--- src/rtl/fetch_pkg.sv ---
// Shared types and constants for the instruction fetch stage.
package fetch_pkg;

  typedef enum logic [1:0] {
    IDLE  = 2'd0,
    REQ   = 2'd1,
    ISSUE = 2'd2,
    ERROR = 2'd3
  } fetch_state_e;

  localparam logic [31:0] DEFAULT_RESET_PC = 32'h0000_0000;
  localparam logic [31:0] NOP              = 32'h0000_0000;

  // Jump target = {pcplus4[31:28], instr[25:0], 2'b00}
  localparam int JIDX_MSB   = 25;
  localparam int JIDX_W     = JIDX_MSB + 1;
  localparam int REGION_MSB = 31;
  localparam int REGION_LSB = 28;

endpackage

--- src/rtl/fetch_unit_pc_next.sv ---
// Next-PC selection: jump target over taken branch over sequential pc+4.
module pc_next
  import fetch_pkg::*;
(
  input  logic [31:0]        pcplus4_i,
  input  logic [JIDX_W-1:0]  jidx_i,
  input  logic signed [31:0] signimm_i,
  input  logic               pcsrc_i,
  input  logic               jump_i,
  output logic [31:0]        pc_next_o
);

  logic signed [31:0] br_off;
  logic [31:0]        br_target;
  logic [31:0]        j_target;

  // Word offset scaled to bytes; the sum wraps modulo 2^32.
  assign br_off    = signimm_i <<< 2;
  assign br_target = pcplus4_i + $unsigned(br_off);
  assign j_target  = {pcplus4_i[REGION_MSB:REGION_LSB], jidx_i, 2'b00};

  always_comb begin
    pc_next_o = pcplus4_i;
    if (jump_i) begin
      pc_next_o = j_target;
    end else if (pcsrc_i) begin
      pc_next_o = br_target;
    end
  end

endmodule

--- src/rtl/fetch_unit.sv ---
// Instruction fetch stage: PC register, memory request handshake with a
// timeout watchdog, and a held instruction slot presented to decode.
module fetch_unit
  import fetch_pkg::*;
#(
  parameter logic [31:0] RESET_PC = DEFAULT_RESET_PC,
  parameter int unsigned MAX_WAIT = 15
) (
  input  logic        clk,
  input  logic        reset_n,
  output logic        imem_req,
  output logic [31:0] imem_addr,
  input  logic [31:0] imem_rdata,
  input  logic        imem_valid,
  output logic [31:0] instr,
  output logic        instr_valid,
  input  logic        instr_ready,
  input  logic        pcsrc,
  input  logic        jump,
  input  logic [31:0] signimm,
  output logic [31:0] pc,
  output logic [31:0] pcplus4,
  output logic        fetch_err
);

  localparam logic [31:0] RESET_PC_A = {RESET_PC[31:2], 2'b00};
  localparam logic [7:0]  WAIT_LAST  = 8'(MAX_WAIT - 1);

  fetch_state_e state_q;
  logic [31:0]  pc_q;
  logic [31:0]  pc_d;
  logic [31:0]  instr_q;
  logic [7:0]   wait_cnt_q;
  logic         imem_req_q;
  logic         instr_valid_q;
  logic         fetch_err_q;

  assign pcplus4     = pc_q + 32'd4;
  assign pc          = pc_q;
  assign imem_addr   = pc_q;
  assign imem_req    = imem_req_q;
  assign instr       = instr_q;
  assign instr_valid = instr_valid_q;
  assign fetch_err   = fetch_err_q;

  pc_next u_pc_next (
    .pcplus4_i (pcplus4),
    .jidx_i    (instr_q[JIDX_MSB:0]),
    .signimm_i (signed'(signimm)),
    .pcsrc_i   (pcsrc),
    .jump_i    (jump),
    .pc_next_o (pc_d)
  );

  always_ff @(posedge clk) begin
    if (!reset_n) begin
      state_q       <= IDLE;
      pc_q          <= RESET_PC_A;
      instr_q       <= NOP;
      wait_cnt_q    <= '0;
      imem_req_q    <= 1'b0;
      instr_valid_q <= 1'b0;
      fetch_err_q   <= 1'b0;
    end else begin
      case (state_q)
        IDLE: begin
          state_q    <= REQ;
          imem_req_q <= 1'b1;
        end
        REQ: begin
          // A response in the last allowed cycle still wins over the timeout.
          if (imem_valid) begin
            instr_q       <= imem_rdata;
            wait_cnt_q    <= '0;
            state_q       <= ISSUE;
            imem_req_q    <= 1'b0;
            instr_valid_q <= 1'b1;
          end else if (wait_cnt_q == WAIT_LAST) begin
            state_q     <= ERROR;
            imem_req_q  <= 1'b0;
            fetch_err_q <= 1'b1;
          end else begin
            wait_cnt_q <= wait_cnt_q + 8'd1;
          end
        end
        ISSUE: begin
          if (instr_ready) begin
            pc_q          <= pc_d;
            state_q       <= REQ;
            imem_req_q    <= 1'b1;
            instr_valid_q <= 1'b0;
          end
        end
        default: begin
          state_q <= ERROR;
        end
      endcase
    end
  end

endmodule

--- config.mk ---
export PLATFORM = asap7
export DESIGN_NAME = fetch_unit
export DESIGN_NICKNAME = d
export VERILOG_FILES = /design/src/rtl/fetch_pkg.sv /design/src/rtl/fetch_unit_pc_next.sv /design/src/rtl/fetch_unit.sv
export SDC_FILE = /design/constraint.sdc
export NUM_CORES = 1
export LEC_CHECK = 0
export BUFFER_PORTS_ARGS = -buffer_cell BUFx3_ASAP7_75t_R
export CORE_UTILIZATION = 55
export CORNER = WC
export CTS_BUF_LIST = BUFx4_ASAP7_75t_R
export CTS_CLUSTER_DIAMETER = 25
export DETAILED_ROUTE_END_ITERATION = 12
export PLACE_DENSITY = 0.86
export SYNTH_ARGS = -nofsm -noshare
export SYNTH_HDL_FRONTEND = slang
export SYNTH_SLANG_ARGS = --single-unit
--- constraint.sdc ---
# times in ps, capacitances in fF
create_clock -name clk -period 1275 [get_ports clk]
set_input_delay 63.75 -clock clk [delete_from_list [all_inputs] [get_ports clk]]
set_output_delay 63.75 -clock clk [all_outputs]
set_load 2 [all_outputs]
# Word level (Yosys, flattened, before mapping)
# Cells that the tools add are included.
dict set report word_totals {
  elab_cells 43
  in_bits 70
  reg_bits 77
}
dict set report classes {
  n_reduce_logical 10
  add_sub_neg 3
  mux 15
  n_eq_ne 7
  bitwise_logic 1
}
# cell count
set op_table {}
lappend op_table {{32-bit 2-to-1 mux} 2}
lappend op_table {{32-bit by 3-bit adder with 32-bit output, second input constant} 1}
lappend op_table {{32-bit adder} 1}
lappend op_table {{8-bit 2-to-1 mux} 2}
lappend op_table {{3-bit AND reduction} 3}
lappend op_table {{8-bit by 1-bit adder with 8-bit output, second input constant} 1}
lappend op_table {{8-bit by 4-bit == test with 1-bit output, second input constant} 1}
lappend op_table {{2-bit AND reduction} 4}
lappend op_table {{2-bit 2-to-1 mux} 3}
lappend op_table {{2-bit inequality test, second input constant} 3}
lappend op_table {{2-bit case mux with 3 select lines} 1}
lappend op_table {{1-bit 2-to-1 mux} 5}
lappend op_table {{3-bit inequality test, second input constant} 1}
lappend op_table {{1-bit case mux with 3 select lines} 1}
lappend op_table {{3-bit nonzero test} 1}
lappend op_table {{2-bit by 1-bit == test with 1-bit output, second input constant} 1}
lappend op_table {{2-bit == test, second input constant} 1}
lappend op_table {{2-bit zero test} 1}
lappend op_table {{1-bit case mux with 2 select lines} 1}
lappend op_table {{2-bit nonzero test} 1}
lappend op_table {{1-bit NOT} 1}

# Longest topological paths before layout
# Gate-level depths: netlist (run 1).
dict set report depth {
  ltp_word 4
  depth_mapped 18
  depth_no_buf 14
}

# Hierarchy
# A second synthesis (run 1) with hierarchy kept.
dict set report unflattened {
  hier_cells 948
  area_unflattened_um2 106.828
}
# module seq_area_each_um2 n_inst cells_per_inst area_each_um2
set modules_own_cells {}
lappend modules_own_cells {fetch_unit 22.453 1 523 60.726}
lappend modules_own_cells {pc_next 0.000 1 425 46.102}

# Worst setup path after synthesis (run 1)
# OpenSTA, ideal clock, no wires.
dict set report synth_path {
  kind {register to register}
  startpoint {reg pc_q[2], in the netlist imem_addr[2]}
  endpoint {reg pc_q[27], in the netlist imem_addr[27]}
  arrival_time_ps 956.8
  setup_slack_ps 310.0
  stages_incl_launch_ff 19
  t_required_ps 1266.8
  path_cell_list {DFFHQNx1 > BUFx3 > XOR2x2 > INVx1 > FAx1 > FAx1 > AO211x2 > AO32x1 > AOI211x1 > OA211x2 > OA211x2 > OA211x2 > BUFx6f > OA211x2 > BUFx6f > OR4x1 > AO211x2 > OA211x2 > BUFx3}
}
dict set report synth_between {
  elab_chain_len 4
}
# element line
set synth_lines {}
lappend synth_lines {{start: declaration} fetch_unit.sv:30} ;# logic [31:0] pc_q;
lappend synth_lines {{start signal: assignment} fetch_unit.sv:88} ;# pc_q <= pc_d;
lappend synth_lines {{32-bit by 3-bit adder with 32-bit output} fetch_unit.sv:38} ;# assign pcplus4 = pc_q + 32'd4;
lappend synth_lines {{named net pcplus4[3]} fetch_unit.sv:22} ;# output logic [31:0] pcplus4,
lappend synth_lines {{32-bit adder} fetch_unit_pc_next.sv:19} ;# assign br_target = pcplus4_i + $unsigned(br_off);
lappend synth_lines {{32-bit 2-to-1 mux} fetch_unit_pc_next.sv:26} ;# end else if (pcsrc_i) begin
lappend synth_lines {{32-bit 2-to-1 mux} fetch_unit_pc_next.sv:24} ;# if (jump_i) begin
# The timed path passes the listed nets, and every way through them passes these cells.
# A chain may end at the register's enable or synchronous reset.

# Worst setup path after layout (run 1)
dict set report layout_path {
  startpoint {reg pc_q[2], in the netlist imem_addr[2]}
  endpoint {reg pc_q[27], in the netlist imem_addr[27]}
}
dict set report layout_between {
  elab_chain_len 4
}
# element line
set layout_lines {}
lappend layout_lines {{32-bit by 3-bit adder with 32-bit output *} fetch_unit.sv:38}
lappend layout_lines {{32-bit adder} fetch_unit_pc_next.sv:19}
lappend layout_lines {{32-bit 2-to-1 mux *} fetch_unit_pc_next.sv:26}
lappend layout_lines {{32-bit 2-to-1 mux *} fetch_unit_pc_next.sv:24}
# Every way passes the cells marked *; elsewhere a longest branch is shown, timed or not.

==> results of run 1 <==
==> layout by cell type, fill, tap and decap left out, types with 16 or more instances in the layout <==
cell      instances
BUFx3           193
INVx1           128
NAND2x1          81
AO21x1           79
DFFHQNx1         75
OA211x2          74
XNOR2x2          52
AND3x1           47
OA21x2           46
AND2x2           43
OR3x1            41
NOR2x1           25
OAI21x1          22
OR2x2            21
OR4x1            20
MAJx2            16
==> worst paths after layout <==
kind / slack (ps) / startpoint / cells after the start / to
setup / recovery: 282 / imem_addr[2] / 12 / imem_addr[27]
hold / removal: 10 / imem_valid / 3 / fetch_err
setup reg to reg: 282 / imem_addr[2] / 12 / imem_addr[27]
hold reg to reg: 79 / fetch_err / 1 / fetch_err
==> critical path, cell delays in order (launching register included) <==
cell,delay [ps]
DFFHQNx1,149
OR5x1,58
BUFx2,82
NOR3x1,55
BUFx2,98
NAND2x1,94
XNOR2x2,68
XNOR2x2,56
OA211x2,71
OA211x2,76
OR4x1,74
AO211x2,40
OA211x2,51
==> flip-flops by register name, indices dropped and copies added, names as in the netlist <==
signal	count
imem_addr	30
instr_valid	1
wait_cnt_q	8
imem_req	1
fetch_err	1
state_q	2
instr	32
==> power groups by stage <==
| stage | Clock (mW) | Sequential (mW) | Combinational, mW |
|---|---|---|---|
| finish | 0.0334 | 0.0625 | 0.0535 |
| global route | 0.0354 | 0.0626 | 0.0558 |
| CTS | 0.0336 | 0.0624 | 0.0534 |
| detailed placement | 0 | 0.0646 | 0.0532 |
| global placement | 0 | 0.0646 | 0.0528 |
| floorplan | 0 | 0.0635 | 0.0430 |
==> Yosys cell counts, types with 3 or more instances <==
master    instances  area share [%]
INVx1           128             4.8
OR5x1             8            0.80
AND3x1           47             3.5
XNOR2x2          52             7.2
OA211x2          74             7.4
NAND3x1           7            0.96
AO21x1           79             5.9
AOI21x1          13             1.3
OR2x2            21             1.6
AOI211x1         13             2.0
NAND2x1          81             6.1
AND2x2           43             3.2
OA21x2           46             4.0
NOR3x1           13             1.8
BUFx3             4            0.30
MAJx2            16             1.8
AO211x2           7             1.4
AO32x1            8            0.80
AND4x1           11            0.96
OR4x1            20             1.8
BUFx2           126             7.9
OA31x2            6             1.1
NOR2x1           25             1.9
OR3x1            41             3.1
BUFx6f            5            0.63
OAI21x1          22             2.2
NOR2x2            3            0.38
AND5x1            3            0.30
AO221x1          13             1.6
DFFHQNx1         75              19
XOR2x2           11             1.5
==> cell type report <==
cell class,instances,area (um2)
Fill cell,1133,79.6
Multi-Input combinational cell,703,78.5
Sequential cell,75,21.9
Timing Repair Buffer,199,17.4
Inverter,129,5.66
Tap cell,106,3.09
Clock buffer,11,1.12
Clock inverter,5,0.365
Tie cell,6,0.262
==> per-layer routing <==
metal	global-route usage [%]	part of all wire (%)	wire, um
M2	27.3	36	980
M3	23.0	47	1290
M4	3.39	13	348
M5	3.12	4.0	108
M6	0	0	0
M7	0	0	0
==> kinds of logic (layout without fill, tap and decap cells) <==
| family | count (synthesis) | count (layout) |
|---|---|---|
| AOI/OAI and AO/OA | 295 | 295 |
| xor gates and xnor gates | 64 | 64 |
| adders and majority gates | 18 | 18 |
| buffers and inverters | 265 | 344 |
| DFF | 75 | 75 |
| other | 1 | 6 |
| and+or+nand+nor | 326 | 326 |
==> through the flow <==
step | std cells | hold slack [ps] | utilization [%]
floorplan | 1049 | 76.3 | -
global placement | 1218 | 78.5 | 61.0
detailed placement | 1218 | 78.9 | 61.0
CTS | 1234 | 7.34 | 61.7
global route | 1234 | 3.93 | 61.7
finish | 1234 | 10.2 | 61.7
==> impl_results.md, run 1 <==
* First-pass GRT wire length at 4290 um
* Compound-gate portion of the synthesized area at 29.8%
* Dpl cell area at 127 um2
* Clk pwr share at 22.3%
* Routability Congestion at 0.591
* Die width at 16.6 um
* Final WL at 2720 um
* Final Setup Violations at 0
* Logic pwr share at 35.8%
* Vias per std cell at 7.96
* Max-Cap Viols at 0
* Run status: finished, final reports clean
* Final setup TNS at 0 ps
* Ys async rst share at 0%
* WP data required at 1365 ps
* DR WL/cell at 2.21 um
* Hold Crit Class: in2reg
* Setup Fix Bufs, Post-CTS at 0
* Synth cell types at 48
* Max Clock Skew at 6.39 ps
* Fraction of layout cells with a size suffix above 1 at 44.8%
* CTS tree: done
* Lkg Pwr at 1810 nW
* RSZ-0062 raised after global routing: no
* Worst slack at placement at 299 ps
* Worst-path fanout max at 27
* Pwr/cell area at 1160 mW/mm2
* Register bit count reported by yosys at 75
* Ys Warns at 1
* PortBufs at 192
* Ant. Diodes at 0
* Pin count of the biggest net entering global routing at 67
* Antenna Violating Nets Remaining at 0
* XOR/XNOR Fraction of Synth Area at 8.82%
* Overflow after GRT at 0
* Internal at 0.0989 mW
* # hold bufs at CTS at 0
* Initial core utilization at 56.0%
* Slew @ Worst Pin at 269 ps
* Post-synthesis simple-gate area fraction at 26.7%
* CTS Root Cell: BUFx4
* Post-DP HPWL at 2110 um
* Clock Latency Late Sink at 93 ps
* Crit path capture type: flip-flop
* DRT iter0 DRCs at 272
* Sw power at 0.0487 mW
* Total clock sinks at 75
* Final worst path period need at 993 ps
* I/O pin count at 201
* Vias at 9820
* Row count at 53
* Post-CTS resize count at 0
* Cts bufs inserted at 9
* Pre-antenna DRT Iters at 4
* Startpoint Class: flip-flop
* Die area at 274 um2
* Longest Clk Path Bufs at 2
* Die H at 16.6 um
* Final cycle utilization of the critical path at 77.8%
* Slew Limit Fails at 0
* Nets at 1195
* Sw Share at 32.6%
* CTS clk-pin slew, worst paths at 35 ps
* Final Cell Area at 128 um2
* Worst IR Drop VDD at 0.482 mV
* Syn_area_per_cell at 0.112 um2
* H-tree Lvls at 3
* Core area at 208 um2
* Netlist Area Pre-Place at 116 um2
* Fraction of the mapped netlist area in adder cells at 2.15%
* Number of global-route vias before repair at 8628
* Top FF cell, synth: DFFHQNx1
* Seq/Total Area, Yosys at 18.8%
* DRC at 0
* Rel. slew slack at 15.9%
* Largest family of logic cells by synthesized area: compound AO/OA/AOI/OAI gates
* Tot Pwr at 0.149 mW
* Fin. Hold Viols at 0
* Area growth, synth to finish at 10.1%
* Worst EP arrival at 1082 ps
* Crit Path Class: reg2reg
* Final worst slack at 282 ps
* Gate Count Post-Synth at 1044
* Seq pwr share at 41.8%
* GRT Total Usage at 11.7%
* Max Freq at 1010 MHz
(Power assumes the default switching activity.)
==> run 2: changes to the inputs <==
==> constraint.sdc (replaced) <==
# times in ps, capacitances in fF
create_clock -name clk -period 965 [get_ports clk]
set_input_delay 48.25 -clock clk [delete_from_list [all_inputs] [get_ports clk]]
set_output_delay 48.25 -clock clk [all_outputs]
set_load 2 [all_outputs]
==> impl_results.md, run 2 (synthesized netlist as in run 1, its figures left out) <==
* Final worst slack at 41.3 ps
* RSZ-0062 raised after global routing: no
* Post-DP HPWL at 2160 um
* Initial core utilization at 56.0%
* Final Setup Violations at 0
* Crit path capture type: flip-flop
* Commonest non-fill, non-tap cell in the layout: BUFx3
* # fillers at 1101
* First-pass GRT wire length at 4390 um
* Worst R2R Start: imem_addr[2]
* Number of global-route vias before repair at 8899
* Final setup TNS at 0 ps
* Commonest non-fill, non-tap cells in the layout: 194 x BUFx3, 128 x INVx1, 81 x NAND2x1
* Fin. Hold Viols at 0
* CTS tree: done
* Core area at 208 um2
* Pin count of the biggest net entering global routing at 53
* Row count at 53
* Hold Crit Class: in2reg
* Max Clock Skew at 7.18 ps
* Rel. slew slack at 21.4%
* I/O pin count at 201
* Setup Fix Bufs, Post-CTS at 0
* Max-Cap Viols at 0
* Hold path startpoint: signimm[0]
* R2r endpoint: imem_addr[27]
* Hold Crit Depth at 3
* Max FFs per register at 32
* Cts bufs inserted at 9
* Slew @ Worst Pin at 251 ps
* Die H at 16.6 um
* Overflow after GRT at 0
* Worst hold endpoint: imem_addr[2]
* Pwr/cell area at 1500 mW/mm2
* Top Metal Used: M5
* Die width at 16.6 um
* Worst-path fanout max at 7
* PortBufs at 192
* Antenna Violating Nets Remaining at 0
* R2R Setup Slk at 41 ps
* H-tree Lvls at 3
* Routability Congestion at 0.610
* Ant. Diodes at 0
* DRC at 0
* Final Util at 63.0%
* Final Cell Area at 131 um2
* Area growth, synth to finish at 12.5%
* Longest Clk Path Bufs at 2
* Fraction of layout cells with a size suffix above 1 at 46.6%
* CTS Root Cell: BUFx4
* R2R cell count at 14
* CTS clk-pin slew, worst paths at 33 ps
* Worst EP arrival at 1012 ps
* Nets at 1234
* Vias per std cell at 7.87
* M2 wire length at 1010 um
* Crit Path Class: reg2reg
* Total clock sinks at 75
* M3 routed WL at 1360 um
* Dpl cell area at 127 um2
* Vias at 10.0k
* Final WL at 2820 um
* Lkg Pwr at 1850 nW
* Run status: finished, final reports clean
* DR WL/cell at 2.22 um
* DRT iter0 DRCs at 291
* M4 WL at 341 um
* Die area at 274 um2
* WP data required at 1053 ps
* Clock Latency Late Sink at 94 ps
* Pre-antenna DRT Iters at 4
* Final cycle utilization of the critical path at 95.7%
* Final worst path period need at 924 ps
* GRT Total Usage at 12.1%
* Worst slack at placement at 55.3 ps
* Slew Limit Fails at 0
* Worst IR Drop VDD at 0.666 mV
* Startpoint Class: flip-flop
* Max Freq at 1080 MHz
run 2: worst max path at each step:
stage | from | to | slack, ps | depth (start not counted)
final | imem_addr[2] | imem_addr[27] | 41 | 14
after floorplan | imem_addr[2] | imem_addr[27] | 3 | 18
after CTS | imem_addr[2] | imem_addr[27] | 46 | 14
after global placement | imem_addr[2] | imem_addr[27] | 65 | 14
after global routing | imem_addr[2] | imem_addr[27] | 18 | 14
after detailed placement | imem_addr[2] | imem_addr[27] | 55 | 14
run 2: area by class of cell:
cell class | instances | area, um2 | share of cell area [%]
Inverter | 129 | 5.66 | 4.32
Clock inverter | 4 | 0.233 | 0.178
Multi-Input combinational cell | 703 | 78.5 | 59.9
Tap cell | 106 | 3.09 | 2.36
Sequential cell | 75 | 21.9 | 16.7
Tie cell | 6 | 0.262 | 0.200
Clock buffer | 11 | 1.12 | 0.857
Timing Repair Buffer | 238 | 20.3 | 15.5
run 2: stage by stage:
stage,power [mW],std cells,hold WS (ps)
6_report,0.197,1272,5.04
5_1_grt,0.203,1272,0.835
4_1_cts,0.197,1271,0.237
3_5_place_dp,0.155,1224,79.9
3_3_place_gp,0.155,1224,78.7
2_1_floorplan,0.140,1049,66.6
run 2: what timing repair did:
action                    CTS  global route
hold buffers               32             1
resized for setup           0             0
hold endpoints to repair   32             1
run 2: worst max-delay path, stage by stage, from the launching register on:
cell and delay, ps:
DFFHQNx1 108, XOR2x2 60, INVx1 22, FAx1 57, FAx1 76, AO211x2 58
AO32x1 44, AOI211x1 50, OA211x2 71, OA211x2 59, OA211x2 69, OA211x2 75
OR4x1 75, AO211x2 40, OA211x2 51
run 2: report_power, final:
| part | total, mW | internal [mW] | switching (mW) |
|---|---|---|---|
| sequential | 0.0820 | 0.0778 | 0.00397 |
| combinational | 0.0730 | 0.0367 | 0.0347 |
| clock | 0.0417 | 0.0168 | 0.0249 |
run 2: layer usage:
metal | up-vias | track usage (%)
M3 | 780 | 24.6
M5 | 0 | 3.31
M4 | 132 | 3.50
M7 | - | 0
M1 | 3772 | -
M6 | 0 | 0
M2 | 5330 | 27.3
==> run 3: changes to the inputs <==
--- a/config.mk
+++ b/config.mk
@@ -5,7 +5,7 @@
 export SDC_FILE = /design/constraint.sdc
 export NUM_CORES = 1
 export LEC_CHECK = 0
-export BUFFER_PORTS_ARGS = -buffer_cell BUFx3_ASAP7_75t_R
+export BUFFER_PORTS_ARGS = -buffer_cell BUFx2_ASAP7_75t_R
 export CORE_UTILIZATION = 55
 export CORNER = WC
 export CTS_BUF_LIST = BUFx4_ASAP7_75t_R
==> impl_results.md, run 3 (synthesized netlist as in run 1, its figures left out) <==
* Longest Clk Path Bufs at 2
* Routability Congestion at 0.586
* Die H at 16.6 um
* Post-CTS resize count at 0
* Area growth, synth to finish at 10.2%
* Crit path top cell by count: OA211x2
* WP data required at 1058 ps
* M2 wire length at 991 um
* Final Setup Violations at 0
* Max Freq at 1090 MHz
* Cell with the largest stage delay on the worst path: DFFHQNx1
* Cts bufs inserted at 9
* Worst-path fanout max at 10
* Clock Latency Late Sink at 95 ps
* Crit Path Class: reg2reg
* Slew Limit Fails at 0
* CTS clk-pin slew, worst paths at 39 ps
* Commonest non-fill, non-tap cells in the layout: 237 x BUFx2, 128 x INVx1, 81 x NAND2x1
* DR WL/cell at 2.18 um
* Pin count of the biggest net entering global routing at 55
* Fin. Hold Viols at 0
* Initial core utilization at 56.0%
* Fraction of layout cells with a size suffix above 1 at 46.7%
* Die area at 274 um2
* Final cycle utilization of the critical path at 94.8%
* Worst path top cell family by delay: compound AO/OA/AOI/OAI gates
* Sw Share at 34.0%
* # hold bufs at CTS at 32
* Die width at 16.6 um
* Row count at 53
* Antenna Violating Nets Remaining at 0
* Pwr/cell area at 1520 mW/mm2
* Worst EP arrival at 1007 ps
* R2R Setup Slk at 51 ps
* GRT Total Usage at 11.9%
* Seq pwr share at 41.9%
* Crit path cell chain: BUFx2, NAND2x1, FAx1, FAx1, AO211x2, AO32x1, AOI211x1, OA211x2, OA211x2, OA211x2, OA211x2, OR4x1, AO211x2, OA211x2
* Rel. slew slack at 17.3%
* Sw power at 0.0663 mW
* Setup Fix Bufs, Post-CTS at 0
* Final setup TNS at 0 ps
* Vias at 9815
* Clk pwr share at 22.3%
* Final WL at 2770 um
* Worst IR Drop VDD at 0.618 mV
* Lkg Pwr at 1700 nW
* Max FFs per register at 32
* M4 WL at 353 um
* DRT iter0 DRCs at 277
* Max-Cap Viols at 0
* DRC at 0
* Ant. Diodes at 0
* M3 routed WL at 1310 um
* Non-Filler Instances at 1274
* H-tree Lvls at 3
* Delay of the slowest critical-path stage at 89 ps
* Total clock sinks at 75
* PortBufs at 192
* Core area at 208 um2
* Logic pwr share at 35.8%
* Top Metal Used: M5
* Number of global-route vias before repair at 8967
* I/O pin count at 201
* Run status: finished, final reports clean
* Startpoint Class: flip-flop
* Nets at 1235
* DP Cell Count at 1224
* Crit path capture type: flip-flop
* WP buf/inv at 1
* Pre-antenna DRT Iters at 4
* Slew @ Worst Pin at 265 ps
* Overflow after GRT at 0
* First-pass GRT wire length at 4340 um
* CTS tree: done
* Hold Crit Class: in2reg
* RSZ-0062 raised after global routing: no
* Commonest non-fill, non-tap cell in the layout: BUFx2
* Vias per std cell at 7.70
* Internal at 0.127 mW
* Final worst path period need at 914 ps
* Post-DP HPWL at 2130 um
* Max Clock Skew at 7.00 ps
* CTS Root Cell: BUFx4
## run 3: cell types whose count changed in the layout (fill, tap and decap cells not counted), sizes merged
cell / before / now
BUF: 249 / 248
INV: 133 / 136
## run 3: stage by stage
stage	setup WS (ps)	power [mW]	hold slack, ps	utilization (%)	cell area (um2)
2_1_floorplan	2.98	0.140	66.6	-	117
6_report	50.6	0.195	20.3	61.8	128
3_3_place_gp	65.7	0.151	78.5	59.9	124
4_1_cts	53.6	0.195	0.531	61.7	128
3_5_place_dp	59.2	0.152	79.2	59.9	124
5_1_grt	21.4	0.201	16.5	61.8	128
## run 3: power by group through the flow
stage          Sequential, mW  Combinational (mW)  Clock, mW
6_report               0.0817              0.0697     0.0435
5_1_grt                0.0819              0.0728     0.0461
4_1_cts                0.0816              0.0692     0.0437
3_5_place_dp           0.0846              0.0672          0
3_3_place_gp           0.0845              0.0667          0
2_1_floorplan          0.0838              0.0564          0
## run 3: path summary, 6_finish.rpt
check,to,cells past startpoint,start
setup / recovery,imem_addr[27],14,imem_addr[2]
hold / removal,fetch_err,4,imem_valid
hold reg to reg,fetch_err,1,fetch_err
setup reg to reg,imem_addr[27],14,imem_addr[2]
## run 3: cell type report
type | count | area [um2]
Tap cell | 106 | 3.09
Clock inverter | 7 | 0.539
Clock buffer | 9 | 0.919
Multi-Input combinational cell | 703 | 78.5
Tie cell | 6 | 0.262
Fill cell | 1071 | 79.5
Sequential cell | 75 | 21.9
Inverter | 129 | 5.66
Timing Repair Buffer | 239 | 17.5
## run 3: layer usage
metal / vias up / GRT usage, %
M5: 0 / 3.67
M4: 136 / 3.43
M2: 5170 / 27.8
M6: 0 / 0
M1: 3776 / -
M7: - / 0
M3: 733 / 23.0
## run 3: worst min-delay path: cells and delay by family
family / cells / cell delay, ps
buffers and inverters: 2 / 49
AOI/OAI and AO/OA: 1 / 14
and+or+nand+nor: 1 / 29
